File: src/rtl/cpu_pkg.sv
// Shared CPU front-end definitions.
// Default datapath widths and the fetch FSM state encoding.
package cpu_pkg;

   localparam int          PC_W_DEF      = 16;
   localparam int          INSTR_W_DEF   = 16;
   localparam int          PC_STEP_DEF   = 2;
   localparam int unsigned NOP_INSTR_DEF = 0;

   typedef enum logic {
      BOOT  = 1'b0,
      FETCH = 1'b1
   } fetch_state_e;

endpackage

File: src/rtl/fetch_stage_ifid_reg.sv
// IF/ID pipeline register.
// Bubble takes precedence over load; with neither asserted the contents hold.
module ifid_reg
   import cpu_pkg::*;
#(
   parameter int          PC_W      = PC_W_DEF,
   parameter int          INSTR_W   = INSTR_W_DEF,
   parameter int unsigned NOP_INSTR = NOP_INSTR_DEF
) (
   input  logic                    clk,
   input  logic                    reset,
   input  logic                    i_load,
   input  logic                    i_bubble,
   input  logic [PC_W-1:0]         i_pc,
   input  logic [PC_W+INSTR_W-1:0] i_bundle,
   output logic                    o_valid,
   output logic [PC_W-1:0]         o_pc,
   output logic [PC_W+INSTR_W-1:0] o_bundle
);

   localparam logic [PC_W+INSTR_W-1:0] BUBBLE =
      {{PC_W{1'b0}}, INSTR_W'(NOP_INSTR)};

   logic                    r_valid;
   logic [PC_W-1:0]         r_pc;
   logic [PC_W+INSTR_W-1:0] r_bundle;

   always_ff @(posedge clk or posedge reset) begin
      if (reset) begin
         r_valid  <= 1'b0;
         r_pc     <= '0;
         r_bundle <= BUBBLE;
      end else if (i_bubble) begin
         r_valid  <= 1'b0;
         r_pc     <= '0;
         r_bundle <= BUBBLE;
      end else if (i_load) begin
         r_valid  <= 1'b1;
         r_pc     <= i_pc;
         r_bundle <= i_bundle;
      end
   end

   assign o_valid  = r_valid;
   assign o_pc     = r_pc;
   assign o_bundle = r_bundle;

endmodule

File: src/rtl/fetch_stage.sv
// Instruction-fetch front end: PC, step adder, imem handshake,
// boot FSM, IF/ID register and a saturating bubble counter.
module fetch_stage
   import cpu_pkg::*;
#(
   parameter int          PC_W      = PC_W_DEF,
   parameter int          INSTR_W   = INSTR_W_DEF,
   parameter int          PC_STEP   = PC_STEP_DEF,
   parameter int unsigned RESET_PC  = 0,
   parameter int unsigned NOP_INSTR = NOP_INSTR_DEF,
   parameter int          CNT_W     = 16
) (
   input  logic                    clk,
   input  logic                    reset,
   input  logic                    stall,
   input  logic                    flush,
   input  logic                    redirect_valid,
   input  logic [PC_W-1:0]         redirect_pc,
   output logic                    imem_req,
   output logic [PC_W-1:0]         imem_addr,
   input  logic                    imem_ready,
   input  logic [INSTR_W-1:0]      imem_rdata,
   output logic [PC_W-1:0]         pc,
   output logic [PC_W-1:0]         pc_plus,
   output logic                    ifid_valid,
   output logic [PC_W-1:0]         ifid_pc,
   output logic [PC_W+INSTR_W-1:0] ifid_bundle,
   output logic [CNT_W-1:0]        bubble_count
);

   localparam logic [PC_W-1:0] ALIGN_MASK = PC_W'(PC_STEP - 1);
   localparam logic [PC_W-1:0] STEP       = PC_W'(PC_STEP);

   fetch_state_e r_state;
   fetch_state_e w_state_nxt;

   logic [PC_W-1:0]  r_pc;
   logic [PC_W-1:0]  w_pc_nxt;
   logic [PC_W-1:0]  w_pc_plus;
   logic [CNT_W-1:0] r_cnt;
   logic             w_fetch;
   logic             w_fire;
   logic             w_bubble;

   always_ff @(posedge clk or posedge reset) begin
      if (reset) r_state <= BOOT;
      else       r_state <= w_state_nxt;
   end

   always_comb begin
      w_state_nxt = r_state;
      w_fetch     = 1'b0;
      unique case (r_state)
         BOOT:  w_state_nxt = FETCH;
         FETCH: w_fetch     = 1'b1;
         default: w_state_nxt = BOOT;
      endcase
   end

   assign w_pc_plus = r_pc + STEP;

   // Redirect/flush win over stall; stall suppresses the other bubble sources
   assign w_fire   = w_fetch & imem_ready & ~stall & ~flush & ~redirect_valid;
   assign w_bubble = redirect_valid | flush |
                     (~stall & (~w_fetch | ~imem_ready));

   always_comb begin
      w_pc_nxt = r_pc;
      if (redirect_valid) w_pc_nxt = redirect_pc & ~ALIGN_MASK;
      else if (w_fire)    w_pc_nxt = w_pc_plus;
   end

   always_ff @(posedge clk or posedge reset) begin
      if (reset) begin
         r_pc  <= PC_W'(RESET_PC);
         r_cnt <= '0;
      end else begin
         r_pc <= w_pc_nxt;
         if (w_bubble && (r_cnt != {CNT_W{1'b1}}))
            r_cnt <= r_cnt + 1'b1;
      end
   end

   ifid_reg #(
      .PC_W      (PC_W),
      .INSTR_W   (INSTR_W),
      .NOP_INSTR (NOP_INSTR)
   ) u_ifid (
      .clk      (clk),
      .reset    (reset),
      .i_load   (w_fire),
      .i_bubble (w_bubble),
      .i_pc     (r_pc),
      .i_bundle ({w_pc_plus, imem_rdata}),
      .o_valid  (ifid_valid),
      .o_pc     (ifid_pc),
      .o_bundle (ifid_bundle)
   );

   assign imem_req     = w_fetch;
   assign imem_addr    = r_pc;
   assign pc           = r_pc;
   assign pc_plus      = w_pc_plus;
   assign bubble_count = r_cnt;

endmodule

File: config.mk
export PLATFORM = ihp-sg13g2
export DESIGN_NAME = fetch_stage
export DESIGN_NICKNAME = d
export VERILOG_FILES = /design/src/rtl/cpu_pkg.sv /design/src/rtl/fetch_stage_ifid_reg.sv /design/src/rtl/fetch_stage.sv
export SDC_FILE = /design/constraint.sdc
export NUM_CORES = 1
export LEC_CHECK = 0
export ABC_AREA = 1
export BUFFER_PORTS_ARGS = -buffer_cell sg13g2_buf_2
export CAP_MARGIN = 20
export CORE_ASPECT_RATIO = 1.4
export CORE_UTILIZATION = 42
export DETAILED_ROUTE_END_ITERATION = 16
export PLACE_DENSITY = 0.7
export RECOVER_POWER = 100
export SLEW_MARGIN = 20
export SYNTH_ARGS = -nofsm -noshare
export SYNTH_HDL_FRONTEND = slang
export SYNTH_SLANG_ARGS = --single-unit
File: constraint.sdc
create_clock -name clk -period 2.1 [get_ports clk]
set_input_delay 0.21 -clock clk [delete_from_list [all_inputs] [get_ports clk]]
set_output_delay 0.21 -clock clk [all_outputs]
set_load 0.05 [all_outputs]
==> results.json, run 1 <==
{
  "synth_cell_types": 21,
  "antennaDiodeCount": 0,
  "critPathCaptureType": "output pin",
  "grt_pass1_wl_um": 22900,
  "critPathBufInv": 4,
  "drtIter0Drc": 198,
  "finalHoldViolCount": 0,
  "fin_setup_tns_ns": 0,
  "num-fill-cells": 922,
  "gp_congestion": 0.5733,
  "rows": 39,
  "fin_crit_sh": 0.9336,
  "start_kind": "flip-flop",
  "cts_root_buf": "buf_8",
  "metal3WireLength_um": 6688,
  "critPathMaxStageDelay_ns": 0.23,
  "wl_metal2_um": 8263,
  "num_vias": 3177,
  "routed.top_layer": "Metal4",
  "crit_top_cell": "nor3_2",
  "die_w_um": 142.3,
  "avgRoutedWirePerCell_um": 25.57,
  "fin_skew_ns": 0.004879,
  "ios": 152,
  "fmax_mhz": 510.0,
  "violations": "fanout limit",
  "htreeDepth": 4,
  "ant_nets": 0,
  "cp.required_ns": 1.89,
  "min_path_type": "in2reg",
  "vias_per_cell": 5.313,
  "layout-drive-gt1-share": 0.1505,
  "final_cell_mix": "buf_1, nand2_1, dfrbpq_1, inv_1, o21ai_1",
  "clock_sinks": 79,
  "path_max_fanout": 5,
  "synth-seq-area-share": 0.5722,
  "grt_max_degree": 17,
  "period_minus_slack_ns": 1.961,
  "vdd_drop_max_mv": 4.975,
  "grt_pass1_vias": 3325,
  "syn_inst": 424,
  "max_cap_violations": 0,
  "grt.overflow.total": 0,
  "clk_pin_slew_ns": 0.03,
  "clkLatencyLatePin_ns": 0.29,
  "die_y_um": 185.2,
  "tightest_slew_ns": 0.3462,
  "p_leak_nw": 480.3,
  "rsz0062_at_grt": "no",
  "total_power_mw": 4.425,
  "layout_commonest_cell": "buf_1",
  "num_tap_cells": 0,
  "avgSynthCellArea_um2": 15.95,
  "wl_um": 15290,
  "relSlewSlack": 0.8619,
  "criticalPathCategory": "reg2out",
  "metal4WireLength_um": 336,
  "cts_buffer_depth": 2,
  "cts_tree": "built",
  "syn_area_um2": 6764,
  "fp.coreArea_um2": 15710,
  "yosysWarnings": 1,
  "power_density_nw_per_um2": 508.0,
  "port_buffers": 145,
  "setup-violations-final": 0,
  "dp.final_hpwl_um": 12330,
  "drv_fanout": 1,
  "synthToLayoutAreaGrowth_pct": 28.76,
  "status": "finished, violations left",
  "slowest_stage": "dfrbpq_1",
  "final_nets": 637,
  "dieArea_um2": 26340,
  "ys_ff_latch": 79,
  "synthFlopType": "dfrbpq_1",
  "ctsHoldBuffers": 0,
  "grt_antenna_before_repair": 0,
  "grt.total_usage": 0.08007,
  "first_pass_iters": 4,
  "cts_buffers": 17,
  "critical-path-top-delay-family": "simple AND/OR/NAND/NOR gates",
  "drc": 0,
  "initial_core_util": 0.4306,
  "cp_cell_sequence": "inv_1 -> nor3_2 -> nand4_1 -> buf_1 -> nor3_2 -> nand3_1 -> buf_4 -> nor3_2 -> xor2_1 -> buf_2",
  "slew_viol_final": 0,
  "crit_arrival_ns": 1.75
}
registers in the layout, summed over array words and instances, names as in the netlist:
register / cells
bubble_count: 16
u_ifid.o_valid: 1
imem_addr: 15
u_ifid.o_pc: 15
r_state: 1
u_ifid.o_bundle: 31
cell type report:
cell class / instances / area [um^2] / share of cell area
tie cells: 6 / 43.55 / 0.005000
repair buffers: 188 / 1446 / 0.1660
clock inverters: 1 / 5.443 / 0.0006250
flip-flops and latches: 79 / 3874 / 0.4448
clock buffers: 17 / 749.3 / 0.08604
inverters: 57 / 312.1 / 0.03583
multi-input cells: 250 / 2279 / 0.2617
routing by layer:
| metal | global-route usage | vias to the layer above |
|---|---|---|
| Metal1 | - | 1708 |
| Metal2 | 0.2000 | 1408 |
| Metal3 | 0.1255 | 61 |
| Metal4 | 0.002611 | 0 |
| Metal5 | 0 | - |
where the power goes:
group | internal (mW) | switching, mW
logic | 0.151 | 0.434
registers | 2.15 | 0.0728
clock network | 1.14 | 0.479
worst paths after layout:
path / startpoint / endpoint / slack (ns) / depth (start not counted)
setup / recovery: imem_addr[3] / pc_plus[14] / 0.14 / 10
hold / removal: imem_rdata[0] / u_ifid.o_bundle[0] / 0.08 / 3
setup reg to reg: bubble_count[0] / bubble_count[0] / 0.19 / 11
hold reg to reg: u_ifid.o_pc[12] / u_ifid.o_pc[12] / 0.29 / 2
max in group asynchronous: reset / u_ifid.o_pc[1] / 1.32 / 4
min in group asynchronous: reset / u_ifid.o_bundle[9] / 0.22 / 2
what timing repair did:
action | 4_1_cts | 5_1_grt
setup endpoints to repair | 3 | 12
pin swaps | 3 | 5
hold endpoints to repair | 0 | 0
setup buffers | 4 | 5
gates resized for setup | 0 | 4
Yosys cell counts, drive strengths merged (2+ instances only):
cell type / number / area, um^2
o21ai: 47 / 426.4
buf: 36 / 292.1
a21oi: 3 / 27.22
dfrbpq: 79 / 3870
xor2: 6 / 87.09
a22oi: 2 / 21.70
xnor2: 15 / 217.7
nand2: 117 / 925.3
nor3: 6 / 97.98
nor2: 13 / 94.35
inv: 57 / 312.1
nor2b: 3 / 27.22
nand3: 36 / 326.6
tightest hold or removal path, delay by kind of cell:
kind / cells / cell delay [ns]
AOI/OAI and AO/OA: 1 / 0.04
buffers and inverters: 1 / 0.06
and+or+nand+nor: 1 / 0.03
kinds of logic after synthesis:
| group | count (synthesis) | share of synthesized area |
|---|---|---|
| flip-flops | 79 | 0.5722 |
| other | 2 | 0.002146 |
| AO/OA/AOI/OAI | 53 | 0.07215 |
| AND/OR/NAND/NOR | 176 | 0.2192 |
| XOR/XNOR | 21 | 0.04506 |
| buffers and inverters | 93 | 0.08933 |
stage by stage:
step                instances  hold WS, ns  cell area [um^2]    util  setup slack, ns
CTS                       593      0.06762              8862  0.5641          0.04287
finish                    598      0.08049              8709  0.5544           0.1394
floorplan                 428       0.3094              6793       -          0.06305
detailed placement        571       0.2847              8069  0.5136          0.09310
global placement          571       0.2821              8069  0.5136           0.2074
global route              598      0.06308              8709  0.5544         0.003723
Power figures use the tool's default switching activity.
==> run 2, diff against run 1 <==
--- a/config.mk
+++ b/config.mk
@@ -8,7 +8,7 @@
 export ABC_AREA = 1
 export BUFFER_PORTS_ARGS = -buffer_cell sg13g2_buf_2
 export CAP_MARGIN = 20
-export CORE_ASPECT_RATIO = 1.4
+export CORE_ASPECT_RATIO = 0.5
 export CORE_UTILIZATION = 42
 export DETAILED_ROUTE_END_ITERATION = 16
 export PLACE_DENSITY = 0.7
==> run 2 against run 1 <==
  * The flow still finishes with violations (fanout limit)
  * Combinational power barely moved
  * Power barely moved
  * Global-route usage fell by 0.33 points
  * Clock skew barely moved
  * Clock power barely moved
  * Critical path type unchanged
==> results.json, run 2 (synthesis gave the netlist of run 1 again) <==
{
  "power.share.clock": 0.365,
  "holdPathStages": 3,
  "min_path_type": "in2reg",
  "vias_per_cell": 5.401,
  "largest_register_ffs": 31,
  "layout_commonest_cell": "buf_1",
  "clkLatencyLatePin_ns": 0.29,
  "fin_skew_ns": 0.004419,
  "first_pass_iters": 6,
  "relSlewSlack": 0.8515,
  "port_buffers": 145,
  "grt_antenna_before_repair": 0,
  "slowest_stage": "dfrbpq_1",
  "status": "finished, violations left",
  "period_minus_slack_ns": 1.964,
  "criticalPathCategory": "reg2out",
  "gp_congestion": 0.5120,
  "dp.final_hpwl_um": 12220,
  "grt_pass1_wl_um": 23170,
  "seqCellArea_um2": 3872,
  "cts_root_buf": "buf_8",
  "place_ws_ns": 0.1226,
  "slew_viol_final": 0,
  "fmax_mhz": 509.1,
  "vdd_drop_max_mv": 7.400,
  "holdCritStartpoint": "imem_rdata[14]",
  "tightest_slew_ns": 0.3724,
  "fin_setup_tns_ns": 0,
  "drc": 0,
  "fin_crit_sh": 0.9354,
  "layout-drive-gt1-share": 0.1498,
  "r2r_end": "bubble_count[3]",
  "antennaDiodeCount": 0,
  "p_int_mw": 3.442,
  "finalInstanceArea_um2": 8736,
  "cts_buffer_depth": 2,
  "cp.required_ns": 1.89,
  "fp.coreArea_um2": 15570,
  "max_cap_violations": 0,
  "cts_tree": "built",
  "ant_nets": 0,
  "num-fill-cells": 922,
  "crit_arrival_ns": 1.75,
  "reg2reg_slack_ns": 0.19,
  "grt_pass1_vias": 3286,
  "num_vias": 3246,
  "power.net_switching_mw": 0.9802,
  "avgRoutedWirePerCell_um": 25.71,
  "reg2reg_from": "bubble_count[0]",
  "ctsHoldBuffers": 0,
  "ios": 152,
  "setup-violations-final": 0,
  "p_leak_nw": 469.7,
  "multiInputGateArea_um2": 2279,
  "cp_cell_sequence": "nand2_2 -> nor3_2 -> nand4_1 -> nor3_2 -> nand3_1 -> buf_4 -> nor2_1 -> nand3_1 -> nand2_1 -> nand2_1 -> buf_2",
  "power_density_nw_per_um2": 506.2,
  "finalHoldViolCount": 0,
  "fin_ws_ns": 0.1358,
  "initial_core_util": 0.4345,
  "grt_max_degree": 17,
  "grt.total_usage": 0.07681,
  "violations": "fanout limit",
  "htreeDepth": 4,
  "seqPwrFrac": 0.502,
  "switching_share": 0.2216,
  "drv_fanout": 1,
  "rows": 23,
  "clk_pin_slew_ns": 0.03,
  "wl_um": 15450,
  "critPathMaxStageDelay_ns": 0.23,
  "critPathCaptureType": "output pin",
  "startpoint": "imem_addr[1]",
  "die_w_um": 214.5,
  "final_cell_mix": "buf_1, nand2_1, dfrbpq_1, inv_1, o21ai_1",
  "start_kind": "flip-flop",
  "holdPathEnd": "u_ifid.o_bundle[14]",
  "dieArea_um2": 26750,
  "utilization": 0.5613,
  "path_max_fanout": 6,
  "place_area_um2": 8076,
  "final_nets": 640,
  "p_comb_frac": 0.133,
  "grt.overflow.total": 0,
  "drtIter0Drc": 165,
  "num_tap_cells": 0,
  "cts_buffers": 17,
  "reg2reg_depth": 12,
  "clock_sinks": 79,
  "synthToLayoutAreaGrowth_pct": 29.16,
  "die_y_um": 124.7
}
==> run 2: layer usage <==
metal / routed length (um) / GRT usage / vias to the layer above
Metal1: - / - / 1712
Metal2: 9115 / 0.2081 / 1459
Metal3: 5847 / 0.1086 / 68
Metal4: 475 / 0.001326 / 7
Metal5: 11 / 0 / -
==> run 2: timing repair <==
item,CTS,global route
gates resized for setup,0,3
endpoints found under the setup margin,3,16
setup buffers,3,8
pin swaps,1,6
==> run 2: cell type report <==
type	instances	share of cell area
timing repair buffer	191	0.1688
tie	6	0.004984
sequential	79	0.4432
inverter	57	0.03572
clock buffer	17	0.08577
multi-input combinational	250	0.2609
clock inverter	1	0.0006231
==> run 2: through the flow <==
step	hold slack [ns]	instances	power, mW
5_1_grt	0.06120	601	4.555
4_1_cts	0.06200	593	4.484
6_report	0.08249	601	4.423
3_3_place_gp	0.2790	572	2.842
3_5_place_dp	0.2829	572	2.856
2_1_floorplan	0.3094	428	2.671
==> run 2: power groups by stage <==
stage / logic (mW) / registers (mW) / clock network, mW
final: 0.587 / 2.22 / 1.61
after CTS: 0.619 / 2.22 / 1.64
after detailed placement: 0.617 / 2.24 / 0
after floorplan: 0.297 / 2.37 / 0
after global routing: 0.625 / 2.23 / 1.70
after global placement: 0.608 / 2.23 / 0
==> run 2: worst max-delay path: cells and delay by family, from the launching register on <==
kind          cells  cell delay [ns]
simple gates      9             0.96
buf+inv           2             0.26
flops             1             0.23
==> run 2: worst max-delay path by stage <==
stage / end / slack (ns) / cells after the start
6_report: pc_plus[15] / 0.14 / 11
4_1_cts: pc_plus[14] / 0.07 / 9
3_5_place_dp: bubble_count[9] / 0.12 / 11
3_3_place_gp: bubble_count[7] / 0.20 / 11
2_1_floorplan: imem_addr[14] / 0.06 / 9
5_1_grt: bubble_count[1] / -0.0007 / 12
==> run 3, diff against run 2 <==
--- a/config.mk
+++ b/config.mk
@@ -7,7 +7,6 @@
 export LEC_CHECK = 0
 export ABC_AREA = 1
 export BUFFER_PORTS_ARGS = -buffer_cell sg13g2_buf_2
-export CAP_MARGIN = 20
 export CORE_ASPECT_RATIO = 0.5
 export CORE_UTILIZATION = 42
 export DETAILED_ROUTE_END_ITERATION = 16
==> constraint.sdc (replaced) <==
create_clock -name clk -period 2 [get_ports clk]
set_input_delay 0.2 -clock clk [delete_from_list [all_inputs] [get_ports clk]]
set_output_delay 0.2 -clock clk [all_outputs]
set_load 0.05 [all_outputs]
==> run 3 against run 2 <==
  * The flow still finishes with violations (fanout limit)
  * Sequential power is 5% higher
  * Cell area is 1.6% higher
  * Largest cell class unchanged
  * Cell count is 0.17% higher
  * Die area stayed put
  * Routed wire length shrank 2.6%
==> results.json, run 3 (synthesis gave the netlist of run 1 again) <==
{
  "fp.coreArea_um2": 15570,
  "synthToLayoutAreaGrowth_pct": 31.22,
  "utilization": 0.5702,
  "place_area_um2": 8116,
  "num-fill-cells": 879,
  "wl_metal2_um": 8915,
  "drtIter0Drc": 96,
  "finalInstanceArea_um2": 8876,
  "cts_root_buf": "buf_8",
  "finalHoldViolCount": 0,
  "num_tap_cells": 0,
  "path_max_fanout": 6,
  "gp_congestion": 0.5136,
  "ant_nets": 0,
  "num_vias": 3229,
  "rsz0062_at_grt": "yes",
  "fin_ws_ns": 0.07394,
  "grt.total_usage": 0.07505,
  "vdd_drop_max_mv": 15.89,
  "clkLatencyLatePin_ns": 0.29,
  "htreeDepth": 4,
  "metal3WireLength_um": 5822,
  "port_buffers": 145,
  "grt.overflow.total": 0,
  "wl_um": 15050,
  "min_path_type": "in2reg",
  "drv_fanout": 1,
  "layout-drive-gt1-share": 0.2475,
  "rows": 23,
  "fmax_mhz": 519.2,
  "fin_crit_sh": 0.9630,
  "ios": 152,
  "drc": 0,
  "period_minus_slack_ns": 1.926,
  "grt_pass1_wl_um": 22770,
  "relSlewSlack": 0.8616,
  "avgRoutedWirePerCell_um": 25.00,
  "clock_sinks": 79,
  "antennaDiodeCount": 0,
  "status": "finished, violations left",
  "final_cell_mix": "buf_2, nand2_1, buf_1, dfrbpq_1, inv_1",
  "setup-violations-final": 0,
  "grt_pass1_vias": 3253,
  "critPathCaptureType": "output pin",
  "grt_max_degree": 17,
  "layout_commonest_cell": "buf_2",
  "violations": "fanout limit",
  "cts_tree": "built",
  "die_w_um": 214.5,
  "slew_viol_final": 0,
  "final_nets": 641,
  "dieArea_um2": 26750,
  "place_ws_ns": 0.1685,
  "metal4WireLength_um": 310,
  "p_leak_nw": 470.0,
  "dp.final_hpwl_um": 12060,
  "initial_core_util": 0.4345,
  "largest_register_ffs": 31,
  "fin_skew_ns": 0.005202,
  "ctsHoldBuffers": 0,
  "tightest_slew_ns": 0.3471,
  "vias_per_cell": 5.364,
  "criticalPathCategory": "reg2out",
  "power_density_nw_per_um2": 525.9,
  "cts_buffers": 17,
  "cts_buffer_depth": 2,
  "die_y_um": 124.7,
  "max_cap_violations": 0,
  "grt_antenna_before_repair": 0,
  "first_pass_iters": 4,
  "crit_arrival_ns": 1.73,
  "clk_pin_slew_ns": 0.03,
  "total_power_mw": 4.668,
  "start_kind": "flip-flop",
  "cp.required_ns": 1.80
}
run 3: stage by stage:
stage          TNS [ns]  instances  hold slack (ns)
4_1_cts               0        599          0.05198
2_1_floorplan         0        428           0.2994
3_3_place_gp          0        577           0.2802
6_report              0        602          0.07187
3_5_place_dp          0        577           0.2813
5_1_grt        -0.02677        602          0.05453
run 3: layer usage:
| metal | vias up | part of all wire | track usage |
|---|---|---|---|
| Metal5 | - | 0 | 0 |
| Metal1 | 1718 | - | - |
| Metal2 | 1456 | 0.59 | 0.2014 |
| Metal4 | 0 | 0.021 | 0 |
| Metal3 | 55 | 0.39 | 0.1086 |
run 3: final timing paths:
path                                 startpoint                  end  slack, ns  depth (start not counted)
worst min-delay path             imem_rdata[15]  u_ifid.o_bundle[15]       0.07                          3
worst max register to register  bubble_count[1]      bubble_count[0]       0.24                         11
max in group asynchronous                 reset       u_ifid.o_pc[7]       1.19                          4
worst min register to register   u_ifid.o_pc[4]       u_ifid.o_pc[4]       0.29                          2
min in group asynchronous                 reset      bubble_count[7]       0.26                          2
worst max-delay path               imem_addr[2]          pc_plus[14]       0.07                         10
run 3: worst max-delay path, stage by stage, from the launching register on:
cell,delay [ns]
dfrbpq_2,0.22
nand2_2,0.09
nor3_2,0.11
nand4_1,0.11
buf_2,0.12
nor3_2,0.10
nand3_1,0.10
buf_4,0.11
nor3_2,0.15
xor2_1,0.20
buf_8,0.13
run 3: final cells by class:
type | instances | area (um^2) | area share
clock buffers | 17 | 749.3 | 0.08442
clock inverters | 1 | 5.443 | 0.0006132
inverters | 57 | 313.9 | 0.03536
multi-input cells | 250 | 2283 | 0.2572
flip-flops and latches | 79 | 3876 | 0.4366
tie cells | 6 | 43.55 | 0.004906
repair buffers | 192 | 1606 | 0.1809
run 3: power by group:
| part | switching (mW) | internal (mW) |
|---|---|---|
| logic | 0.451 | 0.195 |
| clock network | 0.492 | 1.20 |
| registers | 0.0764 | 2.26 |
run 3: timing repair:
item                                    in CTS  in global routing
endpoints found under the setup margin       3                  7
pin swaps                                    1                  3
resized for setup                            2                  7
setup buffers                                4                  3
